This design was run with modified .lib files in place of the original ASAP7 PDK's. Gate delays, capacitances and power were changed (see the excerpt below), so these are not the results of the original ASAP7. The PDK's .lef, .gds and wire RC files are unchanged.

$ cat config.mk
export PLATFORM = asap7
export DESIGN_NAME = mux_scan_sel
export DESIGN_NICKNAME = d
export VERILOG_FILES = /design/src/rtl/mux_scan_sel_pkg.sv /design/src/rtl/mux_scan_sel_dwell_counter.sv /design/src/rtl/mux_scan_sel.sv
export SDC_FILE = /design/constraint.sdc
export NUM_CORES = 1
export LEC_CHECK = 0
export BC_NLDM_LIB_FILES = /design/modified/asap7sc7p5t_AO_RVT_FF_nldm_211120.lib /design/modified/asap7sc7p5t_INVBUF_RVT_FF_nldm_220122.lib /design/modified/asap7sc7p5t_OA_RVT_FF_nldm_211120.lib /design/modified/asap7sc7p5t_SIMPLE_RVT_FF_nldm_211120.lib /design/modified/asap7sc7p5t_SEQ_RVT_FF_nldm_220123.lib
export BUFFER_PORTS_ARGS = -buffer_cell BUFx2_ASAP7_75t_R
export CORE_MARGIN = 1
export CORE_UTILIZATION = 43
export CORNER = BC
export DETAILED_ROUTE_END_ITERATION = 10
export GPL_ROUTABILITY_DRIVEN = 0
export PLACE_DENSITY = 0.77
export SLEW_MARGIN = 40
export SYNTH_ARGS = -nofsm -noshare
export SYNTH_HDL_FRONTEND = slang
export SYNTH_SLANG_ARGS = --single-unit
export TNS_END_PERCENT = 50
$ cat constraint.sdc
# times in ps, capacitances in fF
create_clock -name clk_i -period 200 [get_ports clk_i]
set_input_delay 10 -clock clk_i [delete_from_list [all_inputs] [get_ports clk_i]]
set_output_delay 10 -clock clk_i [all_outputs]
set_load 2 [all_outputs]
$ cat src/rtl/mux_scan_sel_pkg.sv
// Shared mode encodings and the one-hot channel-enable helper for mux_scan_sel.
package mux_scan_pkg;

  localparam logic MODE_DIRECT = 1'b0;
  localparam logic MODE_SCAN   = 1'b1;

  // Widest enable the helper can build; callers size-cast the result down to N.
  localparam int MAX_CH = 64;

  function automatic logic [MAX_CH-1:0] onehot(input int unsigned idx, input int unsigned n);
    logic [MAX_CH-1:0] oh;
    oh = '0;
    if ((idx < n) && (idx < MAX_CH)) begin
      oh = {{(MAX_CH-1){1'b0}}, 1'b1} << idx;
    end
    return oh;
  endfunction

endpackage

$ cat src/rtl/mux_scan_sel_dwell_counter.sv
// Dwell counter for scan mode: counts 0..DWELL-1 while enabled, TC flags the last count.
module dwell_counter #(
  parameter int DWELL = 4
) (
  input  logic clk_i,
  input  logic rst_ni,
  input  logic en_i,
  input  logic clr_i,
  output logic tc_o
);

  localparam int CW = (DWELL > 1) ? $clog2(DWELL) : 1;
  localparam logic [CW-1:0] LAST = CW'(DWELL - 1);

  logic [CW-1:0] cnt_q, cnt_d;

  always_comb begin
    cnt_d = cnt_q;
    if (clr_i) begin
      cnt_d = '0;
    end else if (en_i) begin
      cnt_d = (cnt_q == LAST) ? '0 : cnt_q + CW'(1);
    end
  end

  always_ff @(posedge clk_i or negedge rst_ni) begin
    if (!rst_ni) begin
      cnt_q <= '0;
    end else begin
      cnt_q <= cnt_d;
    end
  end

  assign tc_o = (cnt_q == LAST);

endmodule

$ cat src/rtl/mux_scan_sel.sv
// Registered N-channel selector: follows SEL in direct mode or rotates channels with a
// fixed dwell in scan mode. OUT, CH_IDX and CH_EN all load from one next-index value.
module mux_scan_sel
  import mux_scan_pkg::*;
#(
  parameter int N     = 7,
  parameter int W     = 5,
  parameter int SW    = (N > 1) ? $clog2(N) : 1,
  parameter int DWELL = 4
) (
  input  logic            clk_i,
  input  logic            rst_ni,
  input  logic [N*W-1:0]  in_i,
  input  logic [SW-1:0]   sel_i,
  input  logic            mode_i,
  input  logic            hold_i,
  output logic [W-1:0]    out_o,
  output logic [SW-1:0]   ch_idx_o,
  output logic [N-1:0]    ch_en_o,
  output logic            step_o
);

  logic [W-1:0]  chan [N];
  logic [W-1:0]  out_q, out_d;
  logic [SW-1:0] ch_idx_q, idx_n, cur_idx;
  logic [N-1:0]  ch_en_q, ch_en_d;
  logic          step_q, step_d;
  logic          tc;
  logic          cnt_clr, cnt_en;

  for (genvar gi = 0; gi < N; gi++) begin : g_chan
    assign chan[gi] = in_i[gi*W +: W];
  end

  assign cnt_clr = (mode_i == MODE_DIRECT);
  assign cnt_en  = !hold_i;

  dwell_counter #(.DWELL(DWELL)) u_dwell (
    .clk_i  (clk_i),
    .rst_ni (rst_ni),
    .en_i   (cnt_en),
    .clr_i  (cnt_clr),
    .tc_o   (tc)
  );

  always_comb begin
    // An out-of-range index left over from direct mode restarts the scan at channel 0.
    cur_idx = (32'(ch_idx_q) >= N) ? '0 : ch_idx_q;
    step_d  = (mode_i == MODE_SCAN) && !hold_i && tc;
    if (mode_i == MODE_DIRECT) begin
      idx_n = sel_i;
    end else if (step_d) begin
      idx_n = (32'(cur_idx) == N - 1) ? '0 : cur_idx + SW'(1);
    end else begin
      idx_n = cur_idx;
    end

    out_d = '0;
    for (int k = 0; k < N; k++) begin
      if (32'(idx_n) == k) out_d = chan[k];
    end
    ch_en_d = N'(onehot(32'(idx_n), N));
  end

  always_ff @(posedge clk_i or negedge rst_ni) begin
    if (!rst_ni) begin
      out_q    <= '0;
      ch_idx_q <= '0;
      ch_en_q  <= '0;
      step_q   <= 1'b0;
    end else begin
      out_q    <= out_d;
      ch_idx_q <= idx_n;
      ch_en_q  <= ch_en_d;
      step_q   <= step_d;
    end
  end

  assign out_o    = out_q;
  assign ch_idx_o = ch_idx_q;
  assign ch_en_o  = ch_en_q;
  assign step_o   = step_q;

endmodule

$ cat asap7_excerpts/config.mk
# From asap7/config.mk (excerpt)
# The design's config.mk overrides what is set with ?=.
export DONT_USE_CELLS          = *x1p*_ASAP7* *xp*_ASAP7*
export DONT_USE_CELLS          += SDF* ICG*
export IO_PLACER_H             ?= M4
export IO_PLACER_V             ?= M5
export MIN_ROUTING_LAYER       ?= M2
export MIN_CLK_ROUTING_LAYER   ?= M4
export MAX_ROUTING_LAYER       ?= M7
$ cat asap7_excerpts/tech.lef
# From asap7/lef/asap7_tech_1x_201209.lef (excerpt)
LAYER M2
  TYPE ROUTING ;
  DIRECTION HORIZONTAL ;
  WIDTH 0.018 ;
  PITCH 0.045 0.036 ;
END M2
LAYER M3
  TYPE ROUTING ;
  DIRECTION VERTICAL ;
  PITCH 0.036 ;
  WIDTH 0.018 ;
END M3
LAYER M4
  TYPE ROUTING ;
  DIRECTION HORIZONTAL ;
  PITCH 0.048 ;
  WIDTH 0.024 ;
END M4
LAYER M5
  TYPE ROUTING ;
  DIRECTION VERTICAL ;
  PITCH 0.048 ;
  WIDTH 0.024 ;
END M5
LAYER M6
  TYPE ROUTING ;
  DIRECTION HORIZONTAL ;
  PITCH 0.064 ;
  WIDTH 0.032 ;
END M6
LAYER M7
  TYPE ROUTING ;
  DIRECTION VERTICAL ;
  PITCH 0.064 ;
  WIDTH 0.032 ;
  TYPE ROUTING ;
  DIRECTION VERTICAL ;
END M7
# From asap7/lef/asap7sc7p5t_28_R_1x_220121a.lef (excerpt)
SITE asap7sc7p5t
  CLASS CORE ;
  SIZE 0.054 BY 0.270 ;
END asap7sc7p5t
$ cat asap7_excerpts/setRC.tcl
# From asap7/setRC.tcl (excerpt)
# Resistance in kohm and capacitance in fF, per um of wire. Final timing uses extracted values instead.
set_layer_rc -layer M2 -resistance 4.62311E-02 -capacitance 1.84542E-01
set_layer_rc -layer M3 -resistance 3.63251E-02 -capacitance 1.53955E-01
set_layer_rc -layer M4 -resistance 2.03083E-02 -capacitance 1.89434E-01
set_layer_rc -layer M5 -resistance 1.93005E-02 -capacitance 1.71593E-01
set_layer_rc -layer M6 -resistance 1.18619E-02 -capacitance 1.76146E-01
set_layer_rc -layer M7 -resistance 1.25311E-02 -capacitance 1.47030E-01
set_wire_rc -signal -resistance 3.23151E-02 -capacitance 1.73323E-01
set_wire_rc -clock -resistance 5.13971E-02 -capacitance 1.44549E-01
$ cat asap7_excerpts/modified/cells.lib
/* modified .lib (not the original values) */
/* An excerpt, not the whole library; the values are the modified ones that the flow read. Cells:
   for some kinds of gate, the type with the most total area after synthesis of run 1. Some cells of
   the worst setup path after layout of run 1 are included. Delay tables are given for some arcs of
   that path, cut to the rows and columns near its slews and loads. Of an arc's conditions, only
   those that set its delay on the path are kept. Further tables are examples, with their first few
   index points only. Units and nominal conditions, the same in each file, are given once. Other
   cells, attributes and tables are omitted. */
/* /design/modified/asap7sc7p5t_AO_RVT_FF_nldm_211120.lib (modified) */
library (asap7sc7p5t_AO_RVT_FF_nldm_211120) {
  delay_model : table_lookup;
  capacitive_load_unit (1,ff);
  leakage_power_unit : "1pW";
  time_unit : "1ps";
  voltage_unit : "1V";
  input_threshold_pct_fall : 50;
  input_threshold_pct_rise : 50;
  nom_voltage : 0.77;
  output_threshold_pct_fall : 50;
  output_threshold_pct_rise : 50;
  slew_lower_threshold_pct_fall : 10;
  slew_lower_threshold_pct_rise : 10;
  slew_upper_threshold_pct_fall : 90;
  slew_upper_threshold_pct_rise : 90;
  lu_table_template (delay_template_7x7_x1) {
    variable_1 : input_net_transition;
    variable_2 : total_output_net_capacitance;
  }
  power_lut_template (power_template_7x7_x1) {
    variable_1 : input_transition_time;
    variable_2 : total_output_net_capacitance;
  }
  cell (AO32x1_ASAP7_75t_R) {
    area : 0.11664;
    leakage_power () {
      value : 117.521;
    }
    pin (Y) {
      direction : output;
      function : "(A1 * A2 * A3) + (B1 * B2)";
      timing () {
        related_pin : "B2";
        timing_sense : positive_unate;
        timing_type : combinational;
        when : "(A1 * A2 * !A3 * B1)";
        cell_rise (delay_template_7x7_x1) {
          index_1 ("5, 10");
          index_2 ("0.72, 1.44");
          values ( \
            "10.1613, 11.8549", \
            "10.7266, 12.4184" \
          );
        }
      }
      internal_power () {
        related_pin : "B2";
        when : "(!A1 * !A2 * !A3 * B1)";
        rise_power (power_template_7x7_x1) {
          index_1 ("5, 10");
          index_2 ("0.72, 1.44, 2.88");
          values ( \
            "0.0988965, 0.102494, 0.106577", \
            "0.0960822, 0.0994285, 0.10348" \
          );
        }
      }
    }
    pin (A1) {
      direction : input;
      capacitance : 0.728272;
      rise_capacitance : 0.721853;
      fall_capacitance : 0.728272;
    }
    pin (A2) {
      direction : input;
      capacitance : 0.615355;
      rise_capacitance : 0.615355;
      fall_capacitance : 0.610968;
    }
    pin (A3) {
      direction : input;
      capacitance : 0.677857;
      rise_capacitance : 0.677857;
      fall_capacitance : 0.67312;
    }
    pin (B1) {
      direction : input;
      capacitance : 0.636541;
      rise_capacitance : 0.635558;
      fall_capacitance : 0.636541;
    }
    pin (B2) {
      direction : input;
      capacitance : 0.580447;
      rise_capacitance : 0.580447;
      fall_capacitance : 0.573721;
    }
  }
}
/* /design/modified/asap7sc7p5t_INVBUF_RVT_FF_nldm_220122.lib (modified) */
library (asap7sc7p5t_INVBUF_RVT_FF_nldm_211120) {
  lu_table_template (delay_template_7x7_x1) {
    variable_1 : input_net_transition;
    variable_2 : total_output_net_capacitance;
  }
  cell (BUFx2_ASAP7_75t_R) {
    area : 0.0729;
    leakage_power () {
      value : 84.3692;
    }
    pin (Y) {
      direction : output;
      function : "A";
    }
    pin (A) {
      direction : input;
      capacitance : 0.565501;
      rise_capacitance : 0.565501;
      fall_capacitance : 0.565172;
    }
  }
  cell (BUFx4f_ASAP7_75t_R) {
    area : 0.11664;
    pin (Y) {
      direction : output;
      function : "A";
      timing () {
        related_pin : "A";
        timing_sense : positive_unate;
        timing_type : combinational;
        cell_rise (delay_template_7x7_x1) {
          index_1 ("10, 20, 40");
          index_2 ("5.76, 11.52");
          values ( \
            "13.2602, 16.6341", \
            "15.4283, 18.7873", \
            "18.3802, 21.8138" \
          );
        }
      }
    }
    pin (A) {
      direction : input;
      capacitance : 1.06815;
      rise_capacitance : 1.06815;
      fall_capacitance : 1.0676;
    }
  }
  cell (INVx1_ASAP7_75t_R) {
    area : 0.04374;
    leakage_power () {
      value : 40.7702;
    }
    pin (Y) {
      direction : output;
      function : "!A";
      timing () {
        related_pin : "A";
        timing_sense : negative_unate;
        timing_type : combinational;
        cell_rise (delay_template_7x7_x1) {
          index_1 ("5, 10");
          index_2 ("0.72, 1.44");
          values ( \
            "4.53029, 6.25288", \
            "5.8195, 7.71972" \
          );
        }
      }
    }
    pin (A) {
      direction : input;
      capacitance : 0.74525;
      rise_capacitance : 0.745209;
      fall_capacitance : 0.74525;
    }
  }
}
/* /design/modified/asap7sc7p5t_OA_RVT_FF_nldm_211120.lib (modified) */
library (asap7sc7p5t_OA_RVT_FF_nldm_211120) {
  lu_table_template (delay_template_7x7_x1) {
    variable_1 : input_net_transition;
    variable_2 : total_output_net_capacitance;
  }
  cell (OA211x2_ASAP7_75t_R) {
    area : 0.11664;
    leakage_power () {
      value : 203.26;
    }
    pin (Y) {
      direction : output;
      function : "(A1 * B * C) + (A2 * B * C)";
    }
    pin (A1) {
      direction : input;
      capacitance : 0.589871;
      rise_capacitance : 0.584937;
      fall_capacitance : 0.589871;
    }
    pin (A2) {
      direction : input;
      capacitance : 0.621757;
      rise_capacitance : 0.621373;
      fall_capacitance : 0.621757;
    }
    pin (B) {
      direction : input;
      capacitance : 0.476349;
      rise_capacitance : 0.476349;
      fall_capacitance : 0.469017;
    }
    pin (C) {
      direction : input;
      capacitance : 0.487514;
      rise_capacitance : 0.487514;
      fall_capacitance : 0.478665;
    }
  }
  cell (OAI21x1_ASAP7_75t_R) {
    area : 0.11664;
    pin (Y) {
      direction : output;
      function : "(!A1 * !A2) + (!B)";
      timing () {
        related_pin : "A2";
        timing_sense : negative_unate;
        timing_type : combinational;
        cell_rise (delay_template_7x7_x1) {
          index_1 ("5, 10, 20");
          index_2 ("5.76, 11.52");
          values ( \
            "15.5997, 26.6968", \
            "16.533, 27.6464", \
            "18.3823, 29.4958" \
          );
        }
      }
    }
    pin (A1) {
      direction : input;
      capacitance : 1.35074;
      rise_capacitance : 1.35074;
      fall_capacitance : 1.33516;
    }
    pin (A2) {
      direction : input;
      capacitance : 1.17602;
      rise_capacitance : 1.17459;
      fall_capacitance : 1.17602;
    }
    pin (B) {
      direction : input;
      capacitance : 1.50299;
      rise_capacitance : 1.50231;
      fall_capacitance : 1.50299;
    }
  }
}
/* /design/modified/asap7sc7p5t_SIMPLE_RVT_FF_nldm_211120.lib (modified) */
library (asap7sc7p5t_SIMPLE_RVT_FF_nldm_250407) {
  lu_table_template (delay_template_7x7) {
    variable_1 : input_net_transition;
    variable_2 : total_output_net_capacitance;
  }
  power_lut_template (power_template_7x7) {
    variable_1 : input_transition_time;
    variable_2 : total_output_net_capacitance;
  }
  cell (AND2x2_ASAP7_75t_R) {
    area : 0.08748;
    cell_leakage_power : 174.554;
    leakage_power () {
      value : 174.554;
    }
    pin (Y) {
      direction : output;
      function : "(A * B)";
      timing () {
        related_pin : "B";
        timing_sense : positive_unate;
        timing_type : combinational;
        cell_rise (delay_template_7x7) {
          index_1 ("10, 20, 40");
          index_2 ("1.44, 2.88");
          values ( \
            "12.966, 14.9914", \
            "15.1259, 17.1503", \
            "17.982, 20.0473" \
          );
        }
      }
      internal_power () {
        related_pin : "B";
        rise_power (power_template_7x7) {
          index_1 ("5, 10");
          index_2 ("1.44, 2.88");
          values ( \
            "0.612122, 0.632563", \
            "0.602867, 0.620734" \
          );
        }
      }
    }
    pin (A) {
      direction : input;
      capacitance : 0.62208;
      rise_capacitance : 0.62208;
      fall_capacitance : 0.60966;
    }
    pin (B) {
      direction : input;
      capacitance : 0.634712;
      rise_capacitance : 0.633753;
      fall_capacitance : 0.634712;
    }
  }
  cell (NAND2x2_ASAP7_75t_R) {
    area : 0.1458;
    cell_leakage_power : 299.396;
    leakage_power () {
      value : 299.396;
    }
    pin (Y) {
      direction : output;
      function : "(!A) + (!B)";
      timing () {
        related_pin : "A";
        timing_sense : negative_unate;
        timing_type : combinational;
        cell_rise (delay_template_7x7) {
          index_1 ("5, 10");
          index_2 ("1.44, 2.88, 5.76");
          values ( \
            "6.93201, 8.74788, 12.2727", \
            "8.41376, 10.2407, 13.7879" \
          );
        }
      }
    }
    pin (A) {
      direction : input;
      capacitance : 2.62386;
      rise_capacitance : 2.62386;
      fall_capacitance : 2.54524;
    }
    pin (B) {
      direction : input;
      capacitance : 2.7772;
      rise_capacitance : 2.77244;
      fall_capacitance : 2.7772;
    }
  }
  cell (NOR2x1_ASAP7_75t_R) {
    area : 0.08748;
    cell_leakage_power : 53.6713;
    leakage_power () {
      value : 53.6713;
    }
    pin (Y) {
      direction : output;
      function : "(!A * !B)";
      timing () {
        related_pin : "A";
        timing_sense : negative_unate;
        timing_type : combinational;
        cell_rise (delay_template_7x7) {
          index_1 ("5, 10");
          index_2 ("0.72, 1.44");
          values ( \
            "6.45256, 8.24906", \
            "7.61158, 9.46542" \
          );
        }
      }
    }
    pin (A) {
      direction : input;
      capacitance : 1.23107;
      rise_capacitance : 1.18961;
      fall_capacitance : 1.23107;
    }
    pin (B) {
      direction : input;
      capacitance : 1.24773;
      rise_capacitance : 1.24773;
      fall_capacitance : 1.24552;
    }
  }
  cell (OR2x2_ASAP7_75t_R) {
    area : 0.08748;
    pin (Y) {
      direction : output;
      function : "(A) + (B)";
      timing () {
        related_pin : "A";
        timing_sense : positive_unate;
        timing_type : combinational;
        cell_fall (delay_template_7x7) {
          index_1 ("10, 20, 40");
          index_2 ("2.88, 5.76");
          values ( \
            "16.8168, 20.2205", \
            "18.6726, 22.0724", \
            "21.5956, 25.0882" \
          );
        }
      }
    }
    pin (A) {
      direction : input;
      capacitance : 0.752096;
      rise_capacitance : 0.735579;
      fall_capacitance : 0.752096;
    }
    pin (B) {
      direction : input;
      capacitance : 0.749375;
      rise_capacitance : 0.749375;
      fall_capacitance : 0.748627;
    }
  }
  cell (OR4x1_ASAP7_75t_R) {
    area : 0.10206;
    cell_leakage_power : 105.167;
    leakage_power () {
      value : 105.167;
    }
    pin (Y) {
      direction : output;
      function : "(A) + (B) + (C) + (D)";
    }
    pin (A) {
      direction : input;
      capacitance : 0.860578;
      rise_capacitance : 0.860578;
      fall_capacitance : 0.858548;
    }
    pin (B) {
      direction : input;
      capacitance : 0.803875;
      rise_capacitance : 0.788809;
      fall_capacitance : 0.803875;
    }
    pin (C) {
      direction : input;
      capacitance : 0.802158;
      rise_capacitance : 0.785562;
      fall_capacitance : 0.802158;
    }
    pin (D) {
      direction : input;
      capacitance : 0.82588;
      rise_capacitance : 0.807838;
      fall_capacitance : 0.82588;
    }
  }
  cell (TIEHIx1_ASAP7_75t_R) {
    area : 0.04374;
    cell_leakage_power : 1.07241;
    leakage_power () {
      value : 1.07241;
    }
    pin (H) {
      direction : output;
      function : "1";
    }
  }
  cell (XNOR2x1_ASAP7_75t_R) {
    area : 0.17496;
    cell_leakage_power : 203.503;
    leakage_power () {
      value : 203.503;
    }
    pin (Y) {
      direction : output;
      function : "(A * B) + (!A * !B)";
      timing () {
        related_pin : "A";
        timing_sense : non_unate;
        timing_type : combinational;
        cell_rise (delay_template_7x7) {
          index_1 ("5, 10");
          index_2 ("0.72, 1.44, 2.88");
          values ( \
            "7.56167, 9.58217, 13.4648", \
            "9.16118, 11.1436, 15.0231" \
          );
        }
      }
    }
    pin (A) {
      direction : input;
      capacitance : 1.76528;
      rise_capacitance : 1.71841;
      fall_capacitance : 1.76528;
    }
    pin (B) {
      direction : input;
      capacitance : 1.7842;
      rise_capacitance : 1.7692;
      fall_capacitance : 1.7842;
    }
  }
}
/* /design/modified/asap7sc7p5t_SEQ_RVT_FF_nldm_220123.lib (modified) */
library (asap7sc7p5t_SEQ_RVT_FF_nldm_220123) {
  lu_table_template (delay_template_7x7) {
    variable_1 : input_net_transition;
    variable_2 : total_output_net_capacitance;
  }
  power_lut_template (passive_power_template_7x1) {
    variable_1 : input_transition_time;
  }
  cell (DFFASRHQNx1_ASAP7_75t_R) {
    area : 0.37908;
    leakage_power () {
      value : 207.831;
    }
    pin (QN) {
      direction : output;
      function : "IQN";
      timing () {
        related_pin : "CLK";
        timing_sense : non_unate;
        timing_type : rising_edge;
        cell_fall (delay_template_7x7) {
          index_1 ("10, 20, 40");
          index_2 ("2.88, 5.76, 11.52");
          values ( \
            "54.5728, 65.4551, 83.0099", \
            "57.742, 68.6249, 86.1766", \
            "62.4175, 73.3092, 90.8717" \
          );
        }
      }
    }
    pin (CLK) {
      direction : input;
      capacitance : 0.488057;
      rise_capacitance : 0.488057;
      fall_capacitance : 0.487869;
      internal_power () {
        when : "(!D * !RESETN * !SETN * !QN)";
        rise_power (passive_power_template_7x1) {
          index_1 ("5, 10");
          values ( \
            "0.41478, 0.408778" \
          );
        }
      }
    }
    pin (D) {
      direction : input;
      capacitance : 0.604726;
      rise_capacitance : 0.604726;
      fall_capacitance : 0.601896;
    }
    pin (RESETN) {
      direction : input;
      capacitance : 0.778822;
      rise_capacitance : 0.778822;
      fall_capacitance : 0.776294;
    }
    pin (SETN) {
      direction : input;
      capacitance : 1.12953;
      rise_capacitance : 1.12725;
      fall_capacitance : 1.12953;
    }
    ff (IQN,IQNN) {
      clear : "!SETN";
      clocked_on : "CLK";
      next_state : "!D";
      preset : "!RESETN";
    }
  }
}
(results with the modified .lib)
After elaboration in Yosys (flattened, before gate mapping)
Index checks and enable logic that the tools add are counted.
{"block": "totals", "reg_bits": 18, "inputBits": 42, "out_inout_bits": 16, "elab_cells": 38}
{"block": "op_classes", "addsub": 2, "magnitude_cmp": 2, "eq_ne": 9, "shift": 1, "muxes": 15, "reduce_logical": 4}
{"cell": "$mux 5", "n": 7}
{"cell": "$eq 3x3->1 const B", "n": 4}
{"cell": "$mux 3", "n": 4}
{"cell": "$mux 7", "n": 1}
{"cell": "$shl 1x3->7 const A", "n": 1}
{"cell": "$eq 3x2->1 const B", "n": 2}
{"cell": "$mux 2", "n": 3}
{"cell": "$add 3x1->3 const B", "n": 1}
{"cell": "$eq 3x1->1 const B", "n": 1}
{"cell": "$ge 3x3->1 const B", "n": 1}
{"cell": "$logic_not 3->1", "n": 1}
{"cell": "$lt 3x3->1 const B", "n": 1}
{"cell": "$add 2x1->2 const B", "n": 1}
{"cell": "$eq 2x2->1 const B", "n": 1}
{"cell": "$logic_and 1x1->1", "n": 2}
{"cell": "$ne 2x2->1 const B", "n": 1}
{"cell": "$logic_not 1->1", "n": 1}

Logic depth before layout (Yosys ltp)
Gate-level depths: netlist of run 1.
{"block": "depth", "word_depth": 14, "depth_mapped": 9, "mapped_depth_nobuf": 8}

Modules after synthesis
A second synthesis of run 1 with hierarchy kept.
{"block": "unflattened", "hier_cells": 136, "area_unflattened_um2": 18.298}
{"module": "mux_scan_sel", "instances": 1, "cells_per_inst": 125, "area_each_um2": 16.680, "seq_area_each_um2": 6.065}
{"module": "dwell_counter", "instances": 1, "cells_per_inst": 11, "area_each_um2": 1.618, "seq_area_each_um2": 0.758}

Worst setup path after synthesis of run 1
No wires, ideal clock.
{"block": "synth_timing", "kind": "register to register", "from": "reg u_dwell.cnt_q[1]", "to": "reg out_q[0] (netlist: out_o[0])", "setup_ps": 16.5, "arrival_ps": 185.2, "required_ps": 183.5, "path_slack_ps": -1.7, "stages_incl_launch_ff": 9, "n_path_buf": 1, "period_less_slack_ps": 201.7, "path_cell_list": "DFFASRHQNx1 > OR3x1 > XNOR2x1 > AOI211x1 > BUFx2 > AND2x2 > AO21x1 > AO22x1 > AO221x1"}
{"block": "synth_via", "elab_chain_len": 12, "elab_cells_between_ends": 18, "cone_classes": "7 x eq/ne; 9 x mux; 2 x reduce/logical"}
{"item": "start: declaration", "line_no": "mux_scan_sel_dwell_counter.sv:15", "text": "logic [CW-1:0] cnt_q, cnt_d;"}
{"item": "start signal: assignment", "line_no": "mux_scan_sel_dwell_counter.sv:30", "text": "cnt_q <= cnt_d;"}
{"item": "$eq 2x2->1 (*)", "line_no": "mux_scan_sel_dwell_counter.sv:34", "text": "assign tc_o = (cnt_q == LAST);"}
{"item": "$logic_and 1x1->1 (*)", "line_no": "mux_scan_sel.sv:49", "text": "step_d = (mode_i == MODE_SCAN) && !hold_i && tc;"}
{"item": "$mux 3 (*)", "line_no": "mux_scan_sel.sv:52", "text": "end else if (step_d) begin"}
{"item": "$mux 3 (*)", "line_no": "mux_scan_sel.sv:50", "text": "if (mode_i == MODE_DIRECT) begin"}
{"item": "$logic_not 3->1", "line_no": "mux_scan_sel.sv:60", "text": "if (32'(idx_n) == k) out_d = chan[k];"}
{"item": "$mux 5 (6 in a row)", "line_no": "mux_scan_sel.sv:60"}
{"item": "$mux 5 (*)", "line_no": "mux_scan_sel.sv:60"}
{"item": "net out_d[0]", "line_no": "mux_scan_sel.sv:24", "text": "logic [W-1:0] out_q, out_d;"}
{"item": "end signal: assignment", "line_no": "mux_scan_sel.sv:72", "text": "out_q <= out_d;"}
{"item": "end: declaration", "line_no": "mux_scan_sel.sv:24"}
The timed path passes the listed nets; every way through them passes the cells marked *.
A chain may end at the register's enable or synchronous reset.

Final worst setup path of run 1
{"block": "layout_timing", "from": "reg u_dwell.cnt_q[0]", "to": "reg out_q[3] (netlist: out_o[3])"}
Same word-level chain as after synthesis.

Cells and area after synthesis of run 1, for the excerpt's cell types
{"cell": "DFFASRHQNx1", "n": 18, "total_area_um2": 6.823}
{"cell": "AND2x2", "n": 17, "total_area_um2": 1.487}
{"cell": "AO32x1", "n": 7, "total_area_um2": 0.816}
{"cell": "INVx1", "n": 16, "total_area_um2": 0.700}
{"cell": "OA211x2", "n": 3, "total_area_um2": 0.350}
{"cell": "NOR2x1", "n": 3, "total_area_um2": 0.262}
{"cell": "OAI21x1", "n": 2, "total_area_um2": 0.233}
{"cell": "OR4x1", "n": 2, "total_area_um2": 0.204}
{"cell": "OR2x2", "n": 2, "total_area_um2": 0.175}
{"cell": "XNOR2x1", "n": 1, "total_area_um2": 0.175}
{"cell": "BUFx2", "n": 2, "total_area_um2": 0.146}
{"cell": "NAND2x2", "n": 1, "total_area_um2": 0.146}
{"cell": "TIEHIx1", "n": 1, "total_area_um2": 0.044}
{"cell": "types not in the excerpt (19)", "n": 43, "total_area_um2": 4.666}
{"cell": "total", "n": 118, "total_area_um2": 16.228}

Cell delays on the worst setup path of the routed design of run 1
With extracted wires. A load is pins plus wire; the timer also models wire resistance, so a delay can differ from the table's value at that load.
{"block": "layout_path_start", "kind": "register to register", "launch_clk_at_ps": 26.3}
{"cell": "DFFASRHQNx1", "pins": "CLK to QN", "edges": "rise to fall", "input_wire_delay_ps": 0.0, "input_transition_ps": 18.0, "fanout": 4, "load_cap_fF": 3.85, "arc_delay_ps": 60.7, "t_out_ps": 87.1}
{"cell": "OR2x2", "pins": "A to Y", "edges": "fall to fall", "input_wire_delay_ps": 0.1, "input_transition_ps": 36.8, "fanout": 3, "load_cap_fF": 3.82, "arc_delay_ps": 22.1, "t_out_ps": 109.3}
{"cell": "OA31x2", "pins": "A3 to Y", "edges": "fall to fall", "input_wire_delay_ps": 0.3, "input_transition_ps": 12.4, "fanout": 1, "load_cap_fF": 0.74, "arc_delay_ps": 13.1, "t_out_ps": 122.8}
{"cell": "OA21x2", "pins": "A2 to Y", "edges": "fall to fall", "input_wire_delay_ps": 0.0, "input_transition_ps": 5.8, "fanout": 4, "load_cap_fF": 3.33, "arc_delay_ps": 15.2, "t_out_ps": 138.0}
{"cell": "OAI21x1", "pins": "A2 to Y", "edges": "fall to rise", "input_wire_delay_ps": 0.4, "input_transition_ps": 10.2, "fanout": 5, "load_cap_fF": 5.77, "arc_delay_ps": 16.5, "t_out_ps": 154.9}
{"cell": "BUFx4f", "pins": "A to Y", "edges": "rise to rise", "input_wire_delay_ps": 0.3, "input_transition_ps": 30.2, "fanout": 13, "load_cap_fF": 10.50, "arc_delay_ps": 19.4, "t_out_ps": 174.5}
{"cell": "AND2x2", "pins": "B to Y", "edges": "rise to rise", "input_wire_delay_ps": 0.8, "input_transition_ps": 16.8, "fanout": 1, "load_cap_fF": 0.72, "arc_delay_ps": 13.4, "t_out_ps": 188.8}
{"cell": "AO32x1", "pins": "B2 to Y", "edges": "rise to rise", "input_wire_delay_ps": 0.1, "input_transition_ps": 5.2, "fanout": 1, "load_cap_fF": 1.16, "arc_delay_ps": 11.2, "t_out_ps": 200.0}
{"cell": "OR4x1", "pins": "A to Y", "edges": "rise to rise", "input_wire_delay_ps": 0.1, "input_transition_ps": 7.8, "fanout": 1, "load_cap_fF": 0.71, "arc_delay_ps": 9.0, "t_out_ps": 209.1}
{"block": "layout_path_end", "arrival_ps": 209.2, "required_ps": 213.1, "path_slack_ps": 3.9}

(results with the modified .lib)
==> impl_metrics.yaml, run 1 <==
hold_path:
  min_path_type: "in2reg"
synthesis:
  synth_area_leaders: "DFFASRHQNx1, AND2x2, AO32x1"
  yosysSeqAreaShare_pct: 42.0
  synth-seq-cells: 18
  netlist_area_um2: 16.2
  synth_top_area_share_pct: 42.0
  yosys_warnings: 1
  synthCells: 118
  yosysUniqueCellTypes: 32
  synth_top_area_cell: "DFFASRHQNx1"
  syn_avg_cell_area_um2: 0.138
grt:
  grt.total_usage_pct: 7.56
  overflow: 0
  grt_pass1_wl_um: 639
  first_global_vias: 1517
  grt_max_degree: 19
critical_path:
  endpoint: "out_o[3]"
  cp_max_fo: 13
  reg2regPathDepth: 8
  regToRegStartpoint: "u_dwell.cnt_q[0]"
  crit_type: "reg2reg"
  cp-end-kind: "flip-flop"
  worstPathArrival_ps: 209
  reg2reg_to: "out_o[3]"
  crit_path_start: "u_dwell.cnt_q[0]"
  ff2ff_setup_slack_ps: 4
  cp.required_ps: 213
  critPathLaunchType: "flip-flop"
timing:
  tightest_slew_ps: 46.9
  hold_viol: 0
  skew_ps: 1.42
  holdWs_ps: 1.15
  maxSlewHeadroom_pct: 85.3
  fin_crit_sh_pct: 98.1
  min_period_ps: 196
  final-setup-viol-count: 0
  slew_viol_final: 0
  clock.fmax_mhz: 5100
  grt_setup_unrepaired: "no"
  fin_tns_setup_ps: 0
final_layout:
  final_cell_mix: "BUFx2, DFFASRHQNx1, TIEHIx1"
  area_delta_synth_final_pct: 52.9
  layout_commonest_cell: "BUFx2"
  utilization_pct: 68.5
  finalNetCount: 264
  drive_gt1_share_pct: 57.0
  diodes: 0
  fillCellCount: 187
place:
  port_buffers: 57
  dp_hpwl_um: 321
die:
  die-area_um2: 66.3
  die_x_um: 8.14
  start_util_pct: 44.8
  die_h_um: 8.14
  ioPinCount: 58
  rows: 22
  core_area_um2: 36.2
clock_tree:
  htree_num_levels: 1
  cts_root_buf: "BUFx2"
  cts_tree: "done"
  clk_pin_slew_worst_paths_ps: 19
  clk_latency_ps: 26
  cts_sinks: 18
  cts_inserted_buffers: 3
  cts_buffer_depth: 2
pwr:
  powerDensity_mw_per_mm2: 19500
  p_leak_nw: 16.9
  vdd_ir_drop_max_uv: 6020
status:
  status: "completed"
drt:
  m4_length_um: 44
  wl_m3_um: 193
  drt_iter0_drc: 49
  drc: 0
  via_per_inst: 5.61
  vias: 1487
  wirelength_um: 394
  firstDrtPassIters: 2
  wl_per_cell_um: 1.49
  drtAntennaViolNets: 0
  m2_length_um: 122
flow_run:
  cap_violations: 0
[worst max-delay path, stage by stage, from the launching register on]
cell	delay [ps]
DFFASRHQNx1	61
OR2x2	22
OA31x2	13
OA21x2	15
OAI21x1	16
BUFx4f	19
AND2x2	13
AO32x1	11
OR4x1	9
[cells in the mapped netlist (all sizes together)]
library cell / count
NOR2: 4
TIEHI: 1
OR4: 2
AOI221: 1
AO32: 7
OR3: 2
AND4: 2
NAND2: 2
AND3: 9
AND2: 18
INV: 21
AO21: 7
DFFASRHQN: 18
AND5: 1
OA211: 3
OAI21: 2
BUF: 3
OA31: 1
AO221: 3
OR2: 2
AO22: 3
AOI211: 1
OA21: 3
XNOR2: 1
XOR2: 1
[layout make-up]
class | count | area (µm²) | area share, %
Tie cell | 18 | 0.787 | 3.17
Inverter | 21 | 1.04 | 4.17
Tap cell | 44 | 1.28 | 5.17
Sequential cell | 18 | 6.82 | 27.5
Multi-Input combinational cell | 75 | 8.05 | 32.4
Timing Repair Buffer | 85 | 6.44 | 26.0
Clock buffer | 4 | 0.394 | 1.59
[through the flow]
step                      cells  area, µm²  power [mW]  worst slack (ps)
after floorplan             135       17.0       0.302              1.93
after global placement      239       22.7       0.370              5.87
after detailed placement    239       22.7       0.372              2.57
after CTS                   261       24.4       0.475              1.97
after global routing        265       24.8       0.496             0.234
final                       265       24.8       0.484              3.88
[power by group]
part	internal, mW	total (mW)	switching, mW	leakage [nW]
Clock	0.0544	0.0958	0.0414	0.274
Sequential	0.159	0.167	0.00822	2.15
Combinational	0.120	0.221	0.101	14.4
[per-layer routing]
metal	vias up	part of all wire, %	global-route usage [%]
M7	-	0	0
M1	598	-	-
M3	99	49	15.0
M6	0	0	0
M4	33	11	2.54
M5	0	8.9	4.55
M2	757	31	15.1
[registers in the layout (all words and copies together), names as in the netlist]
name and cells:
step_o 1, u_dwell.cnt_q 2, out_o 5, ch_en_o 7, ch_idx_o 3
[repair_timing]
action                                 in CTS  in global routing
hold buffers                               17                  0
resized for setup                           0                  2
setup buffers                               1                  4
pin swaps                                   0                  3
endpoints found under the hold margin      24                  0
setup endpoints to repair                   2                  3
[cell families after synthesis]
group | count (synthesis) | synth area share (%)
and+or+nand+nor | 42 | 24.3
AOI/OAI and AO/OA | 31 | 23.1
buffers and inverters | 24 | 8.18
DFF | 18 | 42.0
xor gates and xnor gates | 2 | 2.07
other | 1 | 0.270
[worst min-delay path by stage]
stage / from / endpoint / slack, ps / cells past startpoint
floorplan: rst_ni / ch_en_o[0] / -9 / 0
global placement: rst_ni / ch_en_o[4] / 10 / 1
detailed placement: rst_ni / ch_en_o[0] / 10 / 1
CTS: in_i[2] / out_o[2] / 1 / 4
global route: in_i[4] / out_o[4] / 1 / 4
finish: in_i[2] / out_o[2] / 1 / 4
Note: power is estimated with default switching activity, not from simulation.
==> run 2, diff against run 1 <==
Settings changed: CTS_BUF_LIST set to BUFx16f_ASAP7_75t_R, HOLD_SLACK_MARGIN set to 10.0.
(results with the modified .lib)
==> impl_metrics.yaml, run 2 (same netlist as run 1, synthesis figures left out) <==
place:
  port_buffers: 57
  dp_slack_ps: 2.57
  dp_hpwl_um: 321
critical_path:
  critPathMaxStageDelay_ps: 58
  cp.required_ps: 207
  worstPathCellList: "OR2x2 > OA31x2 > OA21x2 > OAI21x1 > BUFx4f > AND2x2 > AO32x1 > OR4x1"
  crit_type: "reg2reg"
  crit_path_start: "u_dwell.cnt_q[0]"
  ff2ff_setup_slack_ps: 4
  reg2reg_to: "out_o[3]"
  reg2regPathDepth: 8
  regToRegStartpoint: "u_dwell.cnt_q[0]"
  slowest_stage: "DFFASRHQNx1"
  worstPathArrival_ps: 203
  critPathLaunchType: "flip-flop"
  cp-end-kind: "flip-flop"
  cp_max_fo: 13
  endpoint: "out_o[3]"
drt:
  firstDrtPassIters: 4
  drt_iter0_drc: 52
  drc: 0
  wl_per_cell_um: 1.53
  vias: 1541
  via_per_inst: 5.71
  wirelength_um: 414
  drtAntennaViolNets: 0
final_layout:
  utilization_pct: 71.2
  layout_commonest_cell: "BUFx2"
  area_delta_synth_final_pct: 58.9
  final_cell_mix: "BUFx2, DFFASRHQNx1, TIEHIx1"
  finalNetCount: 269
  largest_register_ffs: 7
  drive_gt1_share_pct: 57.5
  diodes: 0
  fillCellCount: 176
timing:
  skew_ps: 0.954
  finalWorstSetupSlack_ps: 3.52
  min_period_ps: 196
  hold_viol: 0
  slew_viol_final: 0
  fin_crit_sh_pct: 98.2
  final-setup-viol-count: 0
  tightest_slew_ps: 49.1
  clock.fmax_mhz: 5090
  holdWs_ps: 10.5
  maxSlewHeadroom_pct: 84.6
  fin_tns_setup_ps: 0
grt:
  first_global_vias: 1533
  grt_max_degree: 19
  overflow: 0
  grt.total_usage_pct: 7.74
  grt_pass1_wl_um: 653
pwr:
  total_power_mw: 0.622
  vdd_ir_drop_max_uv: 11500
  p_leak_nw: 17.8
  powerDensity_mw_per_mm2: 24100
clock_tree:
  cts_sinks: 18
  cts_buffer_depth: 2
  clk_pin_slew_worst_paths_ps: 6
  htree_num_levels: 1
  clk_latency_ps: 23
  cts_root_buf: "BUFx16f"
  cts_inserted_buffers: 3
  cts_tree: "done"
die:
  die-area_um2: 66.3
  start_util_pct: 44.8
  die_h_um: 8.14
  core_area_um2: 36.2
  die_x_um: 8.14
  rows: 22
  ioPinCount: 58
hold_path:
  min_path_type: "in2reg"
flow_run:
  cap_violations: 0
status:
  status: "completed"
-- run 2: how the worst min path moves through the flow --
stage / from / endpoint / slack [ps] / cells after the start
floorplan: rst_ni / ch_en_o[0] / -9 / 0
global placement: rst_ni / ch_en_o[4] / 10 / 1
detailed placement: rst_ni / ch_en_o[0] / 10 / 1
finish: in_i[19] / out_o[4] / 10 / 4
global route: in_i[19] / out_o[4] / 11 / 4
CTS: in_i[15] / out_o[0] / 10 / 4
-- run 2: area by class of cell --
class,count,area (µm²),area share (%)
multi-input cells,75,8.05,31.2
well taps,44,1.28,4.97
flip-flops and latches,18,6.82,26.5
inverters,21,1.04,4.01
repair buffers,90,6.81,26.4
clock buffers,3,0.962,3.73
tie cells,18,0.787,3.05
clock inverters,1,0.0437,0.170
-- run 2: repair_timing --
action / CTS / global route
setup buffers: 0 / 5
hold buffers: 22 / 0
gates resized for setup: 0 / 2
setup endpoints to repair: 0 / 4
hold endpoints to repair: 24 / 0
-- run 2: report_power, final --
group          switching (mW)  internal (mW)
Combinational           0.102          0.122
Sequential            0.00925          0.161
Clock                  0.0523          0.175
Total                   0.163          0.459
-- run 2: per-stage QoR --
stage          area, µm²  cells
6_report            25.8    270
3_5_place_dp        22.7    239
3_3_place_gp        22.7    239
2_1_floorplan       17.0    135
5_1_grt             25.8    270
4_1_cts             25.3    265
-- run 2: per-layer routing --
layer	share of wire (%)	wire length, µm	global-route usage, %
M7	0	0	0
M6	0	0	0
M5	8.5	35	4.61
M4	9.7	40	2.66
M3	49	204	15.6
M2	32	133	15.2
-- run 2: worst max-delay path, delay by kind of cell, from the launching register on --
kind / cells / cell delay (ps)
simple gates: 3 / 45
buf+inv: 1 / 19
compound gates: 4 / 56
flops: 1 / 58
==> run 3, diff against run 2 <==
Settings changed: CORE_MARGIN 1 to 2.
(results with the modified .lib)
==> impl_metrics.yaml, run 3 (same netlist as run 1, synthesis figures left out) <==
final_layout:
  utilization_pct: 71.6
  layout_commonest_cell: "BUFx2"
  final_cell_mix: "BUFx2, DFFASRHQNx1, TIEHIx1"
  fillCellCount: 177
  ff_latch_area_um2: 6.82
  diodes: 0
  finalNetCount: 269
  drive_gt1_share_pct: 57.3
  multi_input_area_um2: 8.03
  largest_register_ffs: 7
  area_delta_synth_final_pct: 58.4
timing:
  min_period_ps: 196
  hold_viol: 0
  fin_crit_sh_pct: 98.2
  clock.fmax_mhz: 5090
  fin_tns_setup_ps: 0
  skew_ps: 1.19
  final-setup-viol-count: 0
  tightest_slew_ps: 45.1
  slew_viol_final: 0
  maxSlewHeadroom_pct: 85.9
die:
  die_x_um: 10.1
  start_util_pct: 45.2
  ioPinCount: 58
  die-area_um2: 103
  core_area_um2: 35.9
  die_h_um: 10.1
  rows: 22
place:
  port_buffers: 57
  dp_hpwl_um: 384
pwr:
  vdd_ir_drop_max_uv: 9790
  powerDensity_mw_per_mm2: 24100
  p_leak_nw: 17.6
clock_tree:
  cts_buffer_depth: 2
  htree_num_levels: 1
  cts_inserted_buffers: 3
  clk_pin_slew_worst_paths_ps: 6
  cts_sinks: 18
  cts_root_buf: "BUFx16f"
  cts_tree: "done"
  cts_resized: 0
  clk_latency_ps: 23
drt:
  vias: 1547
  firstDrtPassIters: 4
  m4_length_um: 44
  wirelength_um: 474
  drc: 0
  drtAntennaViolNets: 0
  m2_length_um: 147
  wl_per_cell_um: 1.76
  via_per_inst: 5.75
  drt_iter0_drc: 30
  wl_m3_um: 236
grt:
  overflow: 0
  grt_max_degree: 19
  first_global_vias: 1473
  grt.total_usage_pct: 5.48
  grt_pass1_wl_um: 712
status:
  status: "completed"
critical_path:
  cp_max_fo: 9
  ff2ff_setup_slack_ps: 4
  cp-end-kind: "flip-flop"
  worstPathArrival_ps: 213
  crit_type: "reg2reg"
  cp.required_ps: 217
  critPathLaunchType: "flip-flop"
  reg2regPathDepth: 7
  reg2reg_to: "out_o[1]"
  regToRegStartpoint: "u_dwell.cnt_q[0]"
hold_path:
  hold_start: "in_i[17]"
  worstHoldPathCells: 4
  min_path_type: "in2reg"
  hold_path_end: "out_o[2]"
flow_run:
  cap_violations: 0
run 3: how the worst max path moves through the flow:
stage / startpoint / endpoint / slack, ps / cells after the start
6_report: u_dwell.cnt_q[0] / out_o[1] / 4 / 7
5_1_grt: u_dwell.cnt_q[0] / out_o[1] / -0.2 / 7
4_1_cts: u_dwell.cnt_q[0] / out_o[1] / 0.9 / 8
3_5_place_dp: u_dwell.cnt_q[0] / out_o[2] / 2 / 8
3_3_place_gp: u_dwell.cnt_q[0] / out_o[1] / 6 / 8
2_1_floorplan: u_dwell.cnt_q[1] / out_o[0] / 2 / 8
run 3: final cells by class:
| class | count | share of cell area [%] |
|---|---|---|
| Multi-Input combinational cell | 75 | 31.3 |
| Sequential cell | 18 | 26.5 |
| Timing Repair Buffer | 90 | 26.4 |
| Tap cell | 44 | 4.99 |
| Inverter | 21 | 4.03 |
| Clock buffer | 3 | 3.74 |
| Tie cell | 18 | 3.06 |
run 3: routing by layer:
layer,vias up,GRT usage [%],part of all wire (%)
M4,44,1.89,9.3
M2,794,9.67,31
M6,0,0,0
M7,-,0,0
M3,101,12.1,50
M5,0,2.82,9.9
M1,608,-,-
run 3: worst max-delay path: stages, from the launching register on:
cell         delay, ps
DFFASRHQNx1         57
NOR2x1              14
AND4x1              23
AOI221x1            14
NAND2x2             22
NOR2x2              20
AO32x1              17
OR4x1               20
run 3: repair_timing:
item,in CTS,in global routing
hold buffers,22,0
setup buffers,0,4
setup endpoints to repair,0,5
endpoints found under the hold margin,24,0
run 3: metrics by stage:
stage	worst slack [ps]	instance area, µm²	instances	hold slack [ps]	total power, mW
after floorplan	1.93	17.0	135	-9.10	0.302
after global placement	5.91	22.8	240	9.86	0.373
after detailed placement	2.15	22.8	240	10.1	0.376
after CTS	0.947	25.4	265	10.1	0.612
after global routing	-0.185	25.7	269	10.6	0.632
final	3.61	25.7	269	11.2	0.620
run 3: power by group:
part	switching (mW)	total (mW)	internal, mW
Sequential	0.00888	0.170	0.161
Clock	0.0508	0.225	0.174
Combinational	0.103	0.225	0.123
